File: config.mk
export PLATFORM = asap7
export DESIGN_NAME = uart_rxd
export DESIGN_NICKNAME = d
export VERILOG_FILES = /design/src/rtl/uart_pkg.sv /design/src/rtl/sync_2ff.sv /design/src/rtl/uart_rxd.sv
export SDC_FILE = /design/constraint.sdc
export NUM_CORES = 1
export LEC_CHECK = 0
export BUFFER_PORTS_ARGS = -buffer_cell BUFx2_ASAP7_75t_R
export CAP_MARGIN = 20
export CORE_MARGIN = 1
export CORE_UTILIZATION = 59
export CORNER = BC
export DETAILED_ROUTE_END_ITERATION = 8
export PLACE_DENSITY_LB_ADDON = 0.2
export SLEW_MARGIN = 0
export SYNTH_ARGS = -nofsm -noshare
export SYNTH_HDL_FRONTEND = slang
export SYNTH_SLANG_ARGS = --single-unit
export TNS_END_PERCENT = 1
File: constraint.sdc
# times in ps, capacitances in fF
create_clock -name iCLOCK -period 230 [get_ports iCLOCK]
set_clock_uncertainty 15 [all_clocks]
set_input_delay 23 -clock iCLOCK [delete_from_list [all_inputs] [get_ports iCLOCK]]
set_output_delay 23 -clock iCLOCK [all_outputs]
set_load 5 [all_outputs]
File: src/rtl/uart_pkg.sv
// Shared UART definitions, used by the receiver and the matching transmitter.
//   DATA_BITS            : payload bits per frame (8N1)
//   CLKS_PER_BIT_DEFAULT : default bit period in clocks (50 MHz / 115200)
//   rx_state_e           : receiver FSM state encoding
package uart_pkg;

  localparam int unsigned DATA_BITS            = 8;
  localparam int unsigned CLKS_PER_BIT_DEFAULT = 434;

  typedef enum logic [2:0] {
    StIdle,
    StStart,
    StData,
    StStop,
    StWaitIdle
  } rx_state_e;

endpackage

File: src/rtl/sync_2ff.sv
// Multi-flop bit synchroniser for an asynchronous input.
//   clk_i  : destination clock
//   rst_ni : asynchronous active-low reset, all stages reset to 1
//   d_i    : asynchronous input
//   q_o    : synchronised output, Stages clocks of latency
module sync_2ff #(
  parameter int unsigned Stages = 2
) (
  input  logic clk_i,
  input  logic rst_ni,
  input  logic d_i,
  output logic q_o
);

  logic [Stages-1:0] sync_q;

  always_ff @(posedge clk_i or negedge rst_ni) begin
    if (!rst_ni) begin
      sync_q <= '1;
    end else begin
      sync_q <= {sync_q[Stages-2:0], d_i};
    end
  end

  assign q_o = sync_q[Stages-1];

endmodule

File: src/rtl/uart_rxd.sv
// UART 8N1 receiver with mid-bit sampling and start-bit glitch rejection.
//   iCLOCK    : system clock, rising edge
//   iNRESET   : asynchronous active-low reset
//   iRX       : serial line, idle high, asynchronous
//   oRXDATA   : last correctly framed byte (LSB received first)
//   oRXVALID  : one-cycle strobe, oRXDATA updated
//   oRXBUSY   : high whenever the FSM is not idle
//   oFRAMEERR : one-cycle strobe, stop bit sampled low
module uart_rxd
  import uart_pkg::*;
#(
  parameter int unsigned CLKS_PER_BIT = CLKS_PER_BIT_DEFAULT,
  parameter int unsigned SYNC_STAGES  = 2
) (
  input  logic       iCLOCK,
  input  logic       iNRESET,
  input  logic       iRX,
  output logic [7:0] oRXDATA,
  output logic       oRXVALID,
  output logic       oRXBUSY,
  output logic       oFRAMEERR
);

  localparam int unsigned CntW = $clog2(CLKS_PER_BIT);
  localparam int unsigned BitW = $clog2(DATA_BITS);
  localparam logic [CntW-1:0] HalfTick = CntW'(CLKS_PER_BIT / 2 - 1);
  localparam logic [CntW-1:0] FullTick = CntW'(CLKS_PER_BIT - 1);
  localparam logic [BitW-1:0] LastBit  = BitW'(DATA_BITS - 1);

  logic                 rx_s;
  rx_state_e            state_q, state_d;
  logic [CntW-1:0]      cnt_q, cnt_d;
  logic [BitW-1:0]      bit_idx_q, bit_idx_d;
  logic [DATA_BITS-1:0] shift_q, shift_d;
  logic [DATA_BITS-1:0] data_q, data_d;
  logic                 valid_q, valid_d;
  logic                 ferr_q, ferr_d;
  logic                 half_tick, full_tick;

  sync_2ff #(
    .Stages (SYNC_STAGES)
  ) u_sync (
    .clk_i  (iCLOCK),
    .rst_ni (iNRESET),
    .d_i    (iRX),
    .q_o    (rx_s)
  );

  assign half_tick = (cnt_q == HalfTick);
  assign full_tick = (cnt_q == FullTick);

  // State register
  always_ff @(posedge iCLOCK or negedge iNRESET) begin
    if (!iNRESET) begin
      state_q <= StIdle;
    end else begin
      state_q <= state_d;
    end
  end

  // Next-state logic
  always_comb begin
    state_d = state_q;
    unique case (state_q)
      StIdle:     if (!rx_s) state_d = StStart;
      // Line must still be low at mid start bit, otherwise it was a glitch
      StStart:    if (half_tick) state_d = rx_s ? StIdle : StData;
      StData:     if (full_tick && (bit_idx_q == LastBit)) state_d = StStop;
      // Leaving at mid stop bit leaves half a bit to catch a back-to-back start
      StStop:     if (full_tick) state_d = rx_s ? StIdle : StWaitIdle;
      // Hold off through a break so it cannot start phantom frames
      StWaitIdle: if (rx_s) state_d = StIdle;
      default:    state_d = StIdle;
    endcase
  end

  // Datapath and output next-state logic
  always_comb begin
    cnt_d     = cnt_q + CntW'(1);
    bit_idx_d = bit_idx_q;
    shift_d   = shift_q;
    data_d    = data_q;
    valid_d   = 1'b0;
    ferr_d    = 1'b0;

    // Restart bit timing on each state entry and on every bit boundary in DATA
    if ((state_d != state_q) || full_tick || (state_q == StIdle) ||
        (state_q == StWaitIdle)) begin
      cnt_d = '0;
    end

    unique case (state_q)
      StStart: begin
        if (half_tick && !rx_s) bit_idx_d = '0;
      end
      StData: begin
        if (full_tick) begin
          shift_d   = {rx_s, shift_q[DATA_BITS-1:1]};
          bit_idx_d = bit_idx_q + BitW'(1);
        end
      end
      StStop: begin
        if (full_tick) begin
          if (rx_s) begin
            data_d  = shift_q;
            valid_d = 1'b1;
          end else begin
            ferr_d = 1'b1;
          end
        end
      end
      default: ;
    endcase
  end

  always_ff @(posedge iCLOCK or negedge iNRESET) begin
    if (!iNRESET) begin
      cnt_q     <= '0;
      bit_idx_q <= '0;
      shift_q   <= '0;
      data_q    <= '0;
      valid_q   <= 1'b0;
      ferr_q    <= 1'b0;
    end else begin
      cnt_q     <= cnt_d;
      bit_idx_q <= bit_idx_d;
      shift_q   <= shift_d;
      data_q    <= data_d;
      valid_q   <= valid_d;
      ferr_q    <= ferr_d;
    end
  end

  assign oRXDATA   = data_q;
  assign oRXVALID  = valid_q;
  assign oFRAMEERR = ferr_q;
  assign oRXBUSY   = (state_q != StIdle);

endmodule
* After elaboration in Yosys (flattened, before gate mapping)
Cells that the tools add are included.
** Operators by class
- Add/sub/neg operators :: 2
- Eq/ne operators :: 10
- Muxes and demuxes :: 18
- Reductions and logical operators :: 12
** Operators with widths (count)
- two-way mux 3 bit :: 8
- case mux 3 bit (5 select lines) :: 1
- adder 9 x 1 -> 9 bit (second input constant) :: 1
- == test 9 x 8 -> 1 bit (second input constant) :: 1
- == test 9 bit (second input constant) :: 1
- two-way mux 9 bit :: 1
- == test 3 x 2 -> 1 bit (second input constant) :: 2
- == test 3 bit (second input constant) :: 2
- two-way mux 1 bit :: 6
- case mux 3 bit (2 select lines) :: 1
- AND reduction 3 bit :: 2
- inequality test 2 bit (second input constant) :: 2
- adder 3 x 1 -> 3 bit (second input constant) :: 1
- == test 3 x 1 -> 1 bit (second input constant) :: 1
- logical NOT 3 bit :: 1
- logical OR 1 bit :: 3
- inequality test 3 bit :: 1
- nonzero test 3 bit :: 1
- logical AND 1 bit :: 2
- two-way mux 2 bit :: 1
- AND reduction 2 bit :: 1
- nonzero test 2 bit :: 1
- logical NOT 1 bit :: 1
** Word-level totals
- Register bits after elaboration :: 35
- Input port bits :: 3
- Output and inout bits :: 11

* Logic depth before layout (Yosys ltp)
Gate-level depths: netlist (run 1).
- Depth after elaboration :: 9
- Gate-level depth with buffers :: 7

* Cells and area by module
A second synthesis (run 1) with hierarchy kept.
** Second synthesis, totals
- Cell total of the unflattened synthesis :: 162
- Area total of the unflattened synthesis :: 25.063 um^2
** Modules (own cells, without submodules)
- uart_rxd :: instances 1, cells each 157, area each 24.115 um^2, seq. area each 12.510 um^2
- sync_2ff :: instances 1, cells each 5, area each 0.948 um^2, seq. area each 0.758 um^2

* Worst setup path before layout (run 1)
OpenSTA, ideal clock, no wires.
- Path type :: reg-to-reg
- Start point :: reg cnt_q[1]
- End point :: reg cnt_q[8]
- Library setup time :: 14.5 ps
- Data arrival time :: 186.8 ps
- Slack :: 13.7 ps
- Cell stages (with the launch flop) :: 6
- Path buffers :: 0
- Period minus slack after synthesis :: 216.3 ps
- Cells stage by stage :: DFFASRHQNx1 OR4x1 OR3x1 OR3x1 XOR2x2 AND2x4
** Between the ends
- Longest elaborated chain between the ends :: 9
- Elaborated cells between the ends (all ways) :: 13
- Those cells by class :: 1 x add/sub; 3 x eq/ne; 5 x mux; 4 x reduce/logical
** RTL lines
- from (decl) :: RTL line uart_rxd.sv:32 : logic [CntW-1:0] cnt_q, cnt_d;
- from (signal assigned) :: RTL line uart_rxd.sv:125 : cnt_q <= cnt_d;
- == test 9 bit :: RTL line uart_rxd.sv:50 : assign full_tick = (cnt_q == FullTick);
- logical AND 1 bit :: RTL line uart_rxd.sv:68 : StData: if (full_tick && (bit_idx_q == LastBit)) state_d = StStop;
- two-way mux 3 bit :: RTL line uart_rxd.sv:68
- case mux 3 bit (5 select lines) :: RTL line uart_rxd.sv:64 : unique case (state_q)
- inequality test 3 bit :: RTL line uart_rxd.sv:87 : if ((state_d != state_q) || full_tick || (state_q == StIdle) ||
- logical OR 1 bit (3 in series) :: RTL line uart_rxd.sv:87
- two-way mux 9 bit (*) :: RTL line uart_rxd.sv:87
- net cnt_d[8] :: RTL line uart_rxd.sv:32
Mark *: on every way through the listed nets, which the timed path passes. The rest lies on a longest branch.
A chain may end at the register's enable or synchronous reset.

* Worst setup path after layout (run 1)
- Start point :: reg cnt_q[2]
- End point :: reg cnt_q[8]
The elaborated chain is that of the path after synthesis.

==> results.md, run 1 <==
* Crit path cell chain: BUFx3 > OR4x1 > OR3x1 > OR3x1 > XOR2x2 > AND2x4
* Share of cells above drive strength 1 at 33.8%
* Total of max-cap violations at 0
* Critical path data arrival time at 238 ps
* TritonCTS clock tree: built
* Crit Path Category: register to register
* Routed vias at 1677
* Die width at 8.60 um
* Inserted Diodes at 0
* Fin crit share at between 90% and 100%
* Die height at between 8 and 9 um
* Worst hold path class: input port to asynchronous set/reset pin
* Psw at 0.102 mW
* Initial DRC count at 23
* Final setup viols at 0
* Layout Nets at about 240
* Fillcell total at 212
* Mean Syn Cell Area at 0.154 um2
* Synthesis-to-finish area growth at 20.7%
* Initial DRT Pass Iterations at 2
* RSZ-0062 raised after global routing: false
* Status: complete, no violations
* Crit-path max FO at 4
* Total track usage at 7.20%
* Routed WL per cell at 1.41 um
* Slew Viols, Final at 0
* Vias in the first global route at roughly 1600
* Sequential share of power at 48.1%
* Post CTS Setup Buffer Count at 0
* Clock transition at path regs at around 29 ps
* Number of top-level pins at 14
* Synthesized cell area at 25.7 um2
* Largest net degree at the start of global routing at 20
* CP max stage cell: DFFASRHQNx1
* Worst-Margin Slew at 62.8 ps
* Ys Warns at 1
* Sw frac at 36.6%
* P_leak at 16.4 nW
* Core Region at around 42 um2
* Max VDD drop at 2.20 mV
* Syn Inst Count at between 150 and 200
* Slew margin rel. at 80.4%
* Clock network latency to the later pin of the worst-skew pair at 40 ps
* Placer Congestion at 0.510
* Reg area at roughly 13 um2
* Sequential cell area fraction in the yosys report at 51.6%
* CP endpoint kind: register
* CTS H-tree lvls at 2
* CP Data Required Time at around 240 ps
* Routed Antenna Nets at 0
* Cts bufs inserted at 5
* Global-route wire length before repair at 693 um
* Most frequent CP cell: OR3x1
* CTS Buffer Depth at 2
* Area after DPL at 29.8 um2
* Cells on worst reg2reg path at 6
* Distinct cells, synth at 29
* Yosys reg bits at 35
* Dpl hpwl at 299 um
* CP max stage delay at 51 ps
* CTS Sinks at 35
* Final Cell Area at 31.1 um2
* Comb pwr share at 5.3%
* Fin Setup TNS at 0 ps
* Vias per Instance at 5.95
* Total grt overflow at 0
* Setup crit start kind: register
* Clk pwr share at 46.6%
* Max Clk Rate at 4430 MHz
* Rows at 24
* IO buf count at 13
* Post-route DRC at 0
* Post-route minimum period at 226 ps
* Initial Utilization at between 60% and 70%
* Pwr Density at 8940 mW/mm2
* Commonest non-fill, non-tap cells in the layout: DFFASRHQNx1, TIEHIx1, BUFx2
* Root Driver: BUFx2
* Area of the multi-input gates at approximately 11 um2
* P_int at 0.176 mW
* Final hold violations at 0
* Die ar. at 74.0 um2
* WL final at around 400 um
[cell families after synthesis]
group / count (synthesis) / share of synthesized area [%]
xor gates and xnor gates: 4 / 2.49
AOI/OAI and AO/OA: 34 / 14.8
other: 1 / 0.170
and+or+nand+nor: 61 / 23.7
DFF: 35 / 51.6
buffers and inverters: 32 / 7.31
[area by class of cell]
cell class,count,share of cell area (%)
clock buffer,5,1.17
sequential,35,42.7
tap,48,4.50
clock inverter,3,0.892
multi-input combinational,99,34.0
inverter,23,3.24
timing repair buffer,34,8.59
tie,35,4.93
[flip-flops by register name (all words and copies together), names as in the netlist]
| name | cells |
|---|---|
| oRXDATA | 8 |
| oRXVALID | 1 |
| oFRAMEERR | 1 |
| cnt_q | 9 |
| u_sync.sync_q | 2 |
| bit_idx_q | 3 |
| shift_q | 8 |
| state_q | 3 |
[metrics by stage]
step | hold slack [ps] | total power [mW] | worst slack, ps | std cells | utilization, %
after floorplan | -17.8 | 0.144 | 13.7 | 201 | -
after global placement | 9.17 | 0.150 | 13.0 | 266 | 70.5
after detailed placement | 9.13 | 0.150 | 10.4 | 266 | 70.5
after CTS | 9.53 | 0.278 | 4.91 | 282 | 73.3
after global routing | 9.87 | 0.286 | 0.580 | 282 | 73.4
final | 9.77 | 0.278 | 4.36 | 282 | 73.4
[path summary, 6_finish.rpt]
| kind | to | start | slack (ps) |
|---|---|---|---|
| hold / removal | oRXDATA[3]$_DFFE_PN0P_ | iNRESET | 10 |
| min in group iCLOCK | u_sync.sync_q[0]$_DFF_PN1_ | iRX | 12 |
| setup / recovery | cnt_q[8]$_DFF_PN0_ | cnt_q[2]$_DFF_PN0_ | 4 |
| setup reg to reg | cnt_q[8]$_DFF_PN0_ | cnt_q[2]$_DFF_PN0_ | 4 |
| hold reg to reg | u_sync.sync_q[1]$_DFF_PN1_ | u_sync.sync_q[0]$_DFF_PN1_ | 17 |
| max in group asynchronous | u_sync.sync_q[0]$_DFF_PN1_ | iNRESET | 144 |
[power by group through the flow]
stage	Combinational, mW	Clock, mW	Sequential (mW)
finish	0.0148	0.129	0.134
CTS	0.0146	0.130	0.134
detailed placement	0.0117	0	0.138
global placement	0.0116	0	0.138
floorplan	0.00595	0	0.138
global route	0.0160	0.136	0.134
[timing repair]
action | in CTS | in global routing
endpoints found under the setup margin | 0 | 1
hold buffers | 8 | 0
resized for setup | 0 | 1
endpoints found under the hold margin | 20 | 0
[critical path, delay by kind of cell, from the launching register on]
kind          cells  cell delay (ps)
simple gates      4              100
xor+xnor          1               26
flops             1               51
buf+inv           1               20
[routing by layer]
| metal | wire (um) | part of all wire, % | GRT usage [%] | up-vias |
|---|---|---|---|---|
| M6 | 0 | 0 | 0 | 0 |
| M1 | - | - | - | 650 |
| M2 | 143 | 36 | 15.4 | 915 |
| M5 | 11 | 2.8 | 2.64 | 0 |
| M3 | 209 | 53 | 14.7 | 97 |
| M4 | 34 | 8.5 | 2.36 | 15 |
| M7 | 0 | 0 | 0 | - |
[synthesized netlist by cell type]
cell | count | area, um2
DFFASRHQNx1 | 35 | 13.3
INVx1 | 23 | 1.01
AND2x2 | 15 | 1.31
NAND2x1 | 14 | 1.22
OA21x2 | 11 | 1.12
AND3x1 | 8 | 0.700
AOI21x1 | 8 | 0.933
OAI21x1 | 7 | 0.816
OR3x1 | 7 | 0.612
AO21x1 | 4 | 0.350
BUFx2 | 4 | 0.292
AND4x1 | 3 | 0.306
AND5x1 | 3 | 0.350
AND5x2 | 2 | 0.583
BUFx3 | 2 | 0.175
BUFx6f | 2 | 0.292
NOR2x1 | 2 | 0.175
OA211x2 | 2 | 0.233
OR4x1 | 2 | 0.204
OR5x1 | 2 | 0.233
XNOR2x2 | 2 | 0.321
XOR2x2 | 2 | 0.321
AND2x4 | 1 | 0.146
AOI221x1 | 1 | 0.204
BUFx4f | 1 | 0.117
NOR3x1 | 1 | 0.160
OAI22x1 | 1 | 0.146
OR2x2 | 1 | 0.0875
TIEHIx1 | 1 | 0.0437
(Power assumes the default switching activity.)
==> run 2: changes to the inputs <==
--- a/config.mk
+++ b/config.mk
@@ -12,8 +12,11 @@
 export CORNER = BC
 export DETAILED_ROUTE_END_ITERATION = 8
 export PLACE_DENSITY_LB_ADDON = 0.2
+export RECOVER_POWER = 100
 export SLEW_MARGIN = 0
 export SYNTH_ARGS = -nofsm -noshare
 export SYNTH_HDL_FRONTEND = slang
+export SYNTH_HIERARCHICAL = 1
+export SYNTH_MINIMUM_KEEP_SIZE = 0
 export SYNTH_SLANG_ARGS = --single-unit
 export TNS_END_PERCENT = 1
==> run 2 against run 1 <==
  * Critical path depth shrank 1
  * Flip-flop and latch count stayed put
  * Worst hold slack improved by 2.9 ps
  * Largest cell class unchanged
  * Highest routed layer unchanged
==> results.md, run 2 <==
* Area after DPL at 28.4 um2 (was 29.8 um2)
* CP Data Required Time at 242 ps (about the same)
* Share of cells above drive strength 1 at 30.2% (was 33.8%)
* Tot Pwr at 0.276 mW (was 0.278 mW)
* Mean Syn Cell Area at 0.155 um2 (was 0.154 um2)
* Vias per Instance at 5.78 (was 5.95)
* Crit-path max FO at 17 (was 4)
* Dpl ws at 24.0 ps (was 10.4 ps)
* Root Driver: BUFx2 (unchanged)
* Reg-to-reg startpoint: cnt_q[1]$_DFF_PN0_ (was cnt_q[2]$_DFF_PN0_)
* GRT Max-Usage Layer: M2 (unchanged)
* Rows at 23 (was 24)
* Initial DRT Pass Iterations at 2 (unchanged)
* Critical path data arrival time at 224 ps (was 238 ps)
* Distinct cells, synth at 30 (was 29)
* Clock transition at path regs at 27 ps (was 29 ps)
* Routed Antenna Nets at 0 (unchanged)
* IO buf count at 13 (unchanged)
* Largest net degree at the start of global routing at 23 (was 20)
* Hold Slack at 12.6 ps (was 9.77 ps)
* Ys Warns at 33 (was 1)
* Worst-Margin Slew at 72.9 ps (was 62.8 ps)
* Worst hold path class: input port to register (was input port to asynchronous set/reset pin)
* M4 Use GR at 2.68% (was 2.36%)
* CTS Sinks at 35 (unchanged)
* Synth cell count leaders: DFFASRHQNx1, INVx1, AND3x1 (was DFFASRHQNx1, INVx1, AND2x2)
* Synth Flop Type: DFFASRHQNx1 (unchanged)
* Final Cell Area at 29.8 um2 (was 31.1 um2)
* Vias in the first global route at 1456 (was 1556)
* PnR worst setup slack at 18.3 ps (was 4.36 ps)
* Max VDD drop at 3.02 mV (was 2.20 mV)
* Total of max-cap violations at 0 (unchanged)
* Setup crit start kind: register (unchanged)
* Fin crit share at 92.1% (was 98.1%)
* Global-route wire length before repair at 634 um (was 693 um)
* Fin Setup TNS at 0 ps (unchanged)
* Cts bufs inserted at 5 (unchanged)
* Largest Register: cnt_q (unchanged)
* Die ar. at 72.5 um2 (was 74.0 um2)
* Total grt overflow at 0 (unchanged)
* TritonCTS clock tree: built (unchanged)
* Critical path origin: cnt_q[1]$_DFF_PN0_ (was cnt_q[2]$_DFF_PN0_)
* Number of top-level pins at 14 (unchanged)
* Initial DRC count at 18 (was 23)
* Sequential cell area fraction in the yosys report at 52.9% (was 51.6%)
* Slew margin rel. at 77.2% (was 80.4%)
* Synthesis-to-finish area growth at 19.0% (was 20.7%)
* CTS Buffer Depth at 2 (unchanged)
* Syn Inst Count at 162 (was 167)
* Post CTS Setup Buffer Count at 0 (unchanged)
* Async S/R FF share, synth at 100% (unchanged)
* Cells on worst reg2reg path at 5 (was 6)
* Finished Layout Cells at 268 (was 282)
* Core Region at 40.2 um2 (was 42.3 um2)
* Total track usage at 7.15% (was 7.20%)
* P_leak at 14.6 nW (was 16.4 nW)
* WL final at 376 um (was 398 um)
* Post-route DRC at 0 (unchanged)
* Most common cell in the netlist: DFFASRHQNx1 (unchanged)
* Die height at 8.52 um (was 8.60 um)
* Die width at 8.52 um (was 8.60 um)
* Post-route minimum period at 212 ps (was 226 ps)
* PostCTS Resize Cnt at 0 (unchanged)
* Area contributors post-synth: DFFASRHQNx1, AND3x1, AND2x2 (was DFFASRHQNx1, AND2x2, NAND2x1)
* Core Util, Final at 74.1% (was 73.4%)
* Initial Utilization at 62.3% (was 60.8%)
* Routed vias at 1550 (was 1677)
* Yosys top cell by area: DFFASRHQNx1 (unchanged)
* Final hold violations at 0 (unchanged)
* RR Endpoint: oRXDATA[6]$_DFFE_PN0P_ (was cnt_q[8]$_DFF_PN0_)
* CP Capture Point: oRXDATA[6]$_DFFE_PN0P_ (was cnt_q[8]$_DFF_PN0_)
* RSZ-0062 raised after global routing: false (unchanged)
* Routed WL per cell at 1.40 um (was 1.41 um)
* CTS H-tree lvls at 2 (unchanged)
* Commonest non-fill, non-tap cells in the layout: DFFASRHQNx1, TIEHIx1, BUFx2 (unchanged)
* Worst reg2reg setup slack at 18 ps (was 4 ps)
* Largest register FFs at 9 (unchanged)
* Placed Instances at 252 (was 266)
* M3 usage at 14.4% (was 14.7%)
* Yosys reg bits at 35 (unchanged)
* Layout Nets at 224 (was 236)
* Synthesized cell area at 25.1 um2 (was 25.7 um2)
* Status: complete, no violations (unchanged)
* Pwr Density at 9250 mW/mm2 (was 8940 mW/mm2)
* Slew Viols, Final at 0 (unchanged)
* Inserted Diodes at 0 (unchanged)
* Placer Congestion at 0.501 (was 0.510)
* Dpl hpwl at 279 um (was 299 um)
* Crit Path Category: register to register (unchanged)
* Clock network latency to the later pin of the worst-skew pair at 41 ps (was 40 ps)
* Synth top area share at 52.9% (was 51.6%)
* M2 Use GR at 15.5% (was 15.4%)
* Max Clk Rate at 4720 MHz (was 4430 MHz)
* Final setup viols at 0 (unchanged)
* CP endpoint kind: register (unchanged)
## run 2: repair_timing
item                                    in CTS  in global routing
endpoints found under the hold margin       23                  0
hold buffers                                 8                  0
endpoints found under the setup margin       0                  0
## run 2: kinds of logic (layout without fill, tap and decap cells)
| family | count (synthesis) | count (layout) | synth area share, % |
|---|---|---|---|
| compound gates | 27 | 27 | 12.3 |
| flops | 35 | 35 | 52.9 |
| xor+xnor | 4 | 4 | 2.56 |
| other cells | 2 | 35 | 0.349 |
| buf+inv | 33 | 60 | 8.03 |
| simple gates | 61 | 61 | 23.9 |
## run 2: final cells by class
cell class | instances | area (um2)
clock inverters | 3 | 0.481
repair buffers | 26 | 1.95
clock buffers | 5 | 0.365
inverters | 26 | 1.20
flip-flops and latches | 35 | 13.3
tie cells | 35 | 1.53
well taps | 46 | 1.34
fillers | 185 | 10.4
multi-input cells | 92 | 9.70
## run 2: where the power goes
part           internal (mW)  switching, mW  total (mW)
logic                0.00369         0.0119      0.0156
registers              0.133       0.000525       0.133
clock network         0.0391         0.0880       0.127
total                  0.176          0.100       0.276
## run 2: metal layers
metal  wire (um)  part of all wire (%)
M5            11                   2.9
M4            35                   9.3
M3           201                    53
M7             0                     0
M2           128                    34
M6             0                     0
## run 2: worst max-delay path, stage by stage, from the launching register on
cell,delay (ps)
DFFASRHQNx1,60
AND2x4,19
AND5x2,35
AND3x1,21
BUFx3,26
OA21x2,21
## run 2: worst min-delay path by stage
stage | to | slack [ps] | startpoint | cells past startpoint
final | u_sync/sync_q[0]$_DFF_PN1_ | 13 | iRX | 5
after CTS | state_q[2]$_DFF_PN0_ | 8 | iNRESET | 5
after global routing | u_sync/sync_q[0]$_DFF_PN1_ | 11 | iRX | 5
after detailed placement | u_sync/sync_q[0]$_DFF_PN1_ | 9 | iRX | 1
after global placement | u_sync/sync_q[0]$_DFF_PN1_ | 9 | iRX | 1
after floorplan | u_sync/sync_q[0]$_DFF_PN1_ | -18 | iNRESET | 0
==> run 3: changes to the inputs <==
--- a/config.mk
+++ b/config.mk
@@ -8,7 +8,7 @@
 export BUFFER_PORTS_ARGS = -buffer_cell BUFx2_ASAP7_75t_R
 export CAP_MARGIN = 20
 export CORE_MARGIN = 1
-export CORE_UTILIZATION = 59
+export CORE_UTILIZATION = 35
 export CORNER = BC
 export DETAILED_ROUTE_END_ITERATION = 8
 export PLACE_DENSITY_LB_ADDON = 0.2
==> run 3 against run 2 <==
  * Sequential share of layout area is 0.39 points lower
  * Highest routed layer unchanged
  * Critical path depth stayed put
  * Clock power is 17% higher
  * Register-to-register slack better by 3 ps
  * Wire length is 0.53% higher
  * Clock-buffer cell count is 3 higher
==> results.md, run 3 (same netlist as run 2, synthesis figures left out) <==
* Status: complete, no violations (unchanged)
* WL final at 378 um (was 376 um)
* Die width at 10.5 um (was 8.52 um)
* Area of the multi-input gates at 9.70 um2 (unchanged)
* Global-route wire length before repair at 645 um (was 634 um)
* Dpl hpwl at 272 um (was 279 um)
* Worst reg2reg setup slack at 21 ps (was 18 ps)
* Fin Setup TNS at 0 ps (unchanged)
* Number of top-level pins at 14 (unchanged)
* Post-route minimum period at 209 ps (was 212 ps)
* IO buf count at 13 (unchanged)
* Routed Antenna Nets at 0 (unchanged)
* Hold Crit Depth at 4 (was 5)
* Fin crit share at 90.9% (was 92.1%)
* Hold path startpoint: iRX (unchanged)
* CP max stage delay at 58 ps (was 60 ps)
* Initial DRT Pass Iterations at 2 (unchanged)
* TritonCTS clock tree: built (unchanged)
* Die height at 10.5 um (was 8.52 um)
* RSZ-0062 raised after global routing: false (unchanged)
* Pwr Density at 9860 mW/mm2 (was 9250 mW/mm2)
* Hold Path Sink: u_sync/sync_q[0]$_DFF_PN1_ (unchanged)
* Largest net degree at the start of global routing at 22 (was 23)
* Crit-path max FO at 17 (unchanged)
* Max Clk Rate at 4780 MHz (was 4720 MHz)
* Largest register FFs at 9 (unchanged)
* Commonest non-fill, non-tap cells in the layout: DFFASRHQNx1, TIEHIx1, BUFx2 (unchanged)
* Placer Congestion at 0.497 (was 0.501)
* PostCTS Resize Cnt at 0 (unchanged)
* Initial Utilization at 35.5% (was 62.3%)
* Critical path data arrival time at 219 ps (was 224 ps)
* Final hold violations at 0 (unchanged)
* Final setup viols at 0 (unchanged)
* Layout Nets at 222 (was 224)
* Worst hold path class: input port to register (unchanged)
* Vias per Instance at 5.42 (was 5.78)
* Post-route DRC at 0 (unchanged)
* Slew margin rel. at 78.7% (was 77.2%)
* Cts bufs inserted at 5 (unchanged)
* Worst-Margin Slew at 68.2 ps (was 72.9 ps)
* Routed WL per cell at 1.34 um (was 1.40 um)
* Clock network latency to the later pin of the worst-skew pair at 38 ps (was 41 ps)
* CTS H-tree lvls at 2 (unchanged)
* Final Cell Area at 30.1 um2 (was 29.8 um2)
* Clock transition at path regs at 23 ps (was 27 ps)
* Slew Viols, Final at 0 (unchanged)
* Routed vias at 1529 (was 1550)
* Die ar. at 109 um2 (was 72.5 um2)
* Initial DRC count at 51 (was 18)
* Total of max-cap violations at 0 (unchanged)
* Reg area at 13.3 um2 (unchanged)
* Crit Path Category: register to register (unchanged)
* Reg-to-reg startpoint: cnt_q[1]$_DFF_PN0_ (unchanged)
* Core Region at 70.5 um2 (was 40.2 um2)
* Root Driver: BUFx2 (unchanged)
* Inserted Diodes at 0 (unchanged)
* Core Util, Final at 42.7% (was 74.1%)
* CP Data Required Time at 240 ps (was 242 ps)
* Total track usage at 4.57% (was 7.15%)
* Synthesis-to-finish area growth at 20.1% (was 19.0%)
* Setup crit start kind: register (unchanged)
* CTS Buffer Depth at 2 (unchanged)
* Fillcell total at 380 (was 185)
* Largest Register: cnt_q (unchanged)
* Max VDD drop at 2.79 mV (was 3.02 mV)
* P_leak at 14.6 nW (about the same)
* Crit path cell chain: AND2x4 > AND5x2 > AND3x1 > BUFx3 > OA21x2 (unchanged)
* Post CTS Setup Buffer Count at 0 (unchanged)
* CTS Sinks at 35 (unchanged)
* Total grt overflow at 0 (unchanged)
* Cells on worst reg2reg path at 5 (unchanged)
* RR Endpoint: oRXDATA[7]$_DFFE_PN0P_ (was oRXDATA[6]$_DFFE_PN0P_)
* Rows at 31 (was 23)
* Vias in the first global route at 1430 (was 1456)
* Area after DPL at 28.9 um2 (was 28.4 um2)
* Share of cells above drive strength 1 at 29.5% (was 30.2%)
* CP endpoint kind: register (unchanged)
* CP max stage cell: DFFASRHQNx1 (unchanged)
run 3: changes by cell type in the layout (fill, tap and decap cells not counted), sizes merged:
cell / delta
INV: -2
BUF: +1
CKINVDC: -1
run 3: how the worst max path moves through the flow:
stage	start	to	slack, ps	cells past startpoint
after floorplan	cnt_q[1]$_DFF_PN0_	oRXDATA[0]$_DFFE_PN0P_	28	6
after global placement	cnt_q[1]$_DFF_PN0_	bit_idx_q[2]$_DFFE_PN0P_	27	5
after detailed placement	cnt_q[1]$_DFF_PN0_	oRXDATA[6]$_DFFE_PN0P_	25	5
after CTS	cnt_q[1]$_DFF_PN0_	oRXDATA[7]$_DFFE_PN0P_	21	5
after global routing	cnt_q[1]$_DFF_PN0_	oRXDATA[7]$_DFFE_PN0P_	16	5
final	cnt_q[1]$_DFF_PN0_	oRXDATA[7]$_DFFE_PN0P_	21	5
run 3: area by class of cell:
class	instances	share of cell area, %
clock buffer	8	2.62
inverter	26	3.97
multi-input combinational	92	32.2
sequential	35	44.1
tap	62	6.01
tie	35	5.09
timing repair buffer	24	6.01
run 3: per-layer routing:
metal	track usage, %	routed length [um]	part of all wire, %
M6	0	0	0
M2	10.3	161	43
M3	8.69	189	50
M5	1.41	8	2.1
M7	0	0	0
M4	1.98	18	4.8
run 3: worst max-delay path: cells and delay by family (launching register included):
kind | cells | cell delay, ps
flops | 1 | 58
buf+inv | 1 | 26
compound gates | 1 | 21
simple gates | 3 | 73
run 3: what timing repair did:
action                                 in CTS  in global routing
setup endpoints to repair                   0                  0
hold buffers                                6                  0
endpoints found under the hold margin      15                  0
run 3: power breakdown:
part	internal (mW)	switching [mW]	total, mW
Clock	0.0737	0.0750	0.149
Combinational	0.00312	0.0117	0.0148
Sequential	0.133	0.000511	0.133
run 3: stage by stage:
| stage | worst slack, ps | hold WS, ps | instances | total power, mW |
|---|---|---|---|---|
| 2_1_floorplan | 28.2 | -17.8 | 195 | 0.145 |
| 3_3_place_gp | 26.8 | 9.06 | 268 | 0.151 |
| 3_5_place_dp | 25.4 | 9.12 | 268 | 0.151 |
| 4_1_cts | 21.3 | 0.852 | 282 | 0.301 |
| 5_1_grt | 15.9 | 0.230 | 282 | 0.309 |
| 6_report | 20.8 | 2.75 | 282 | 0.297 |
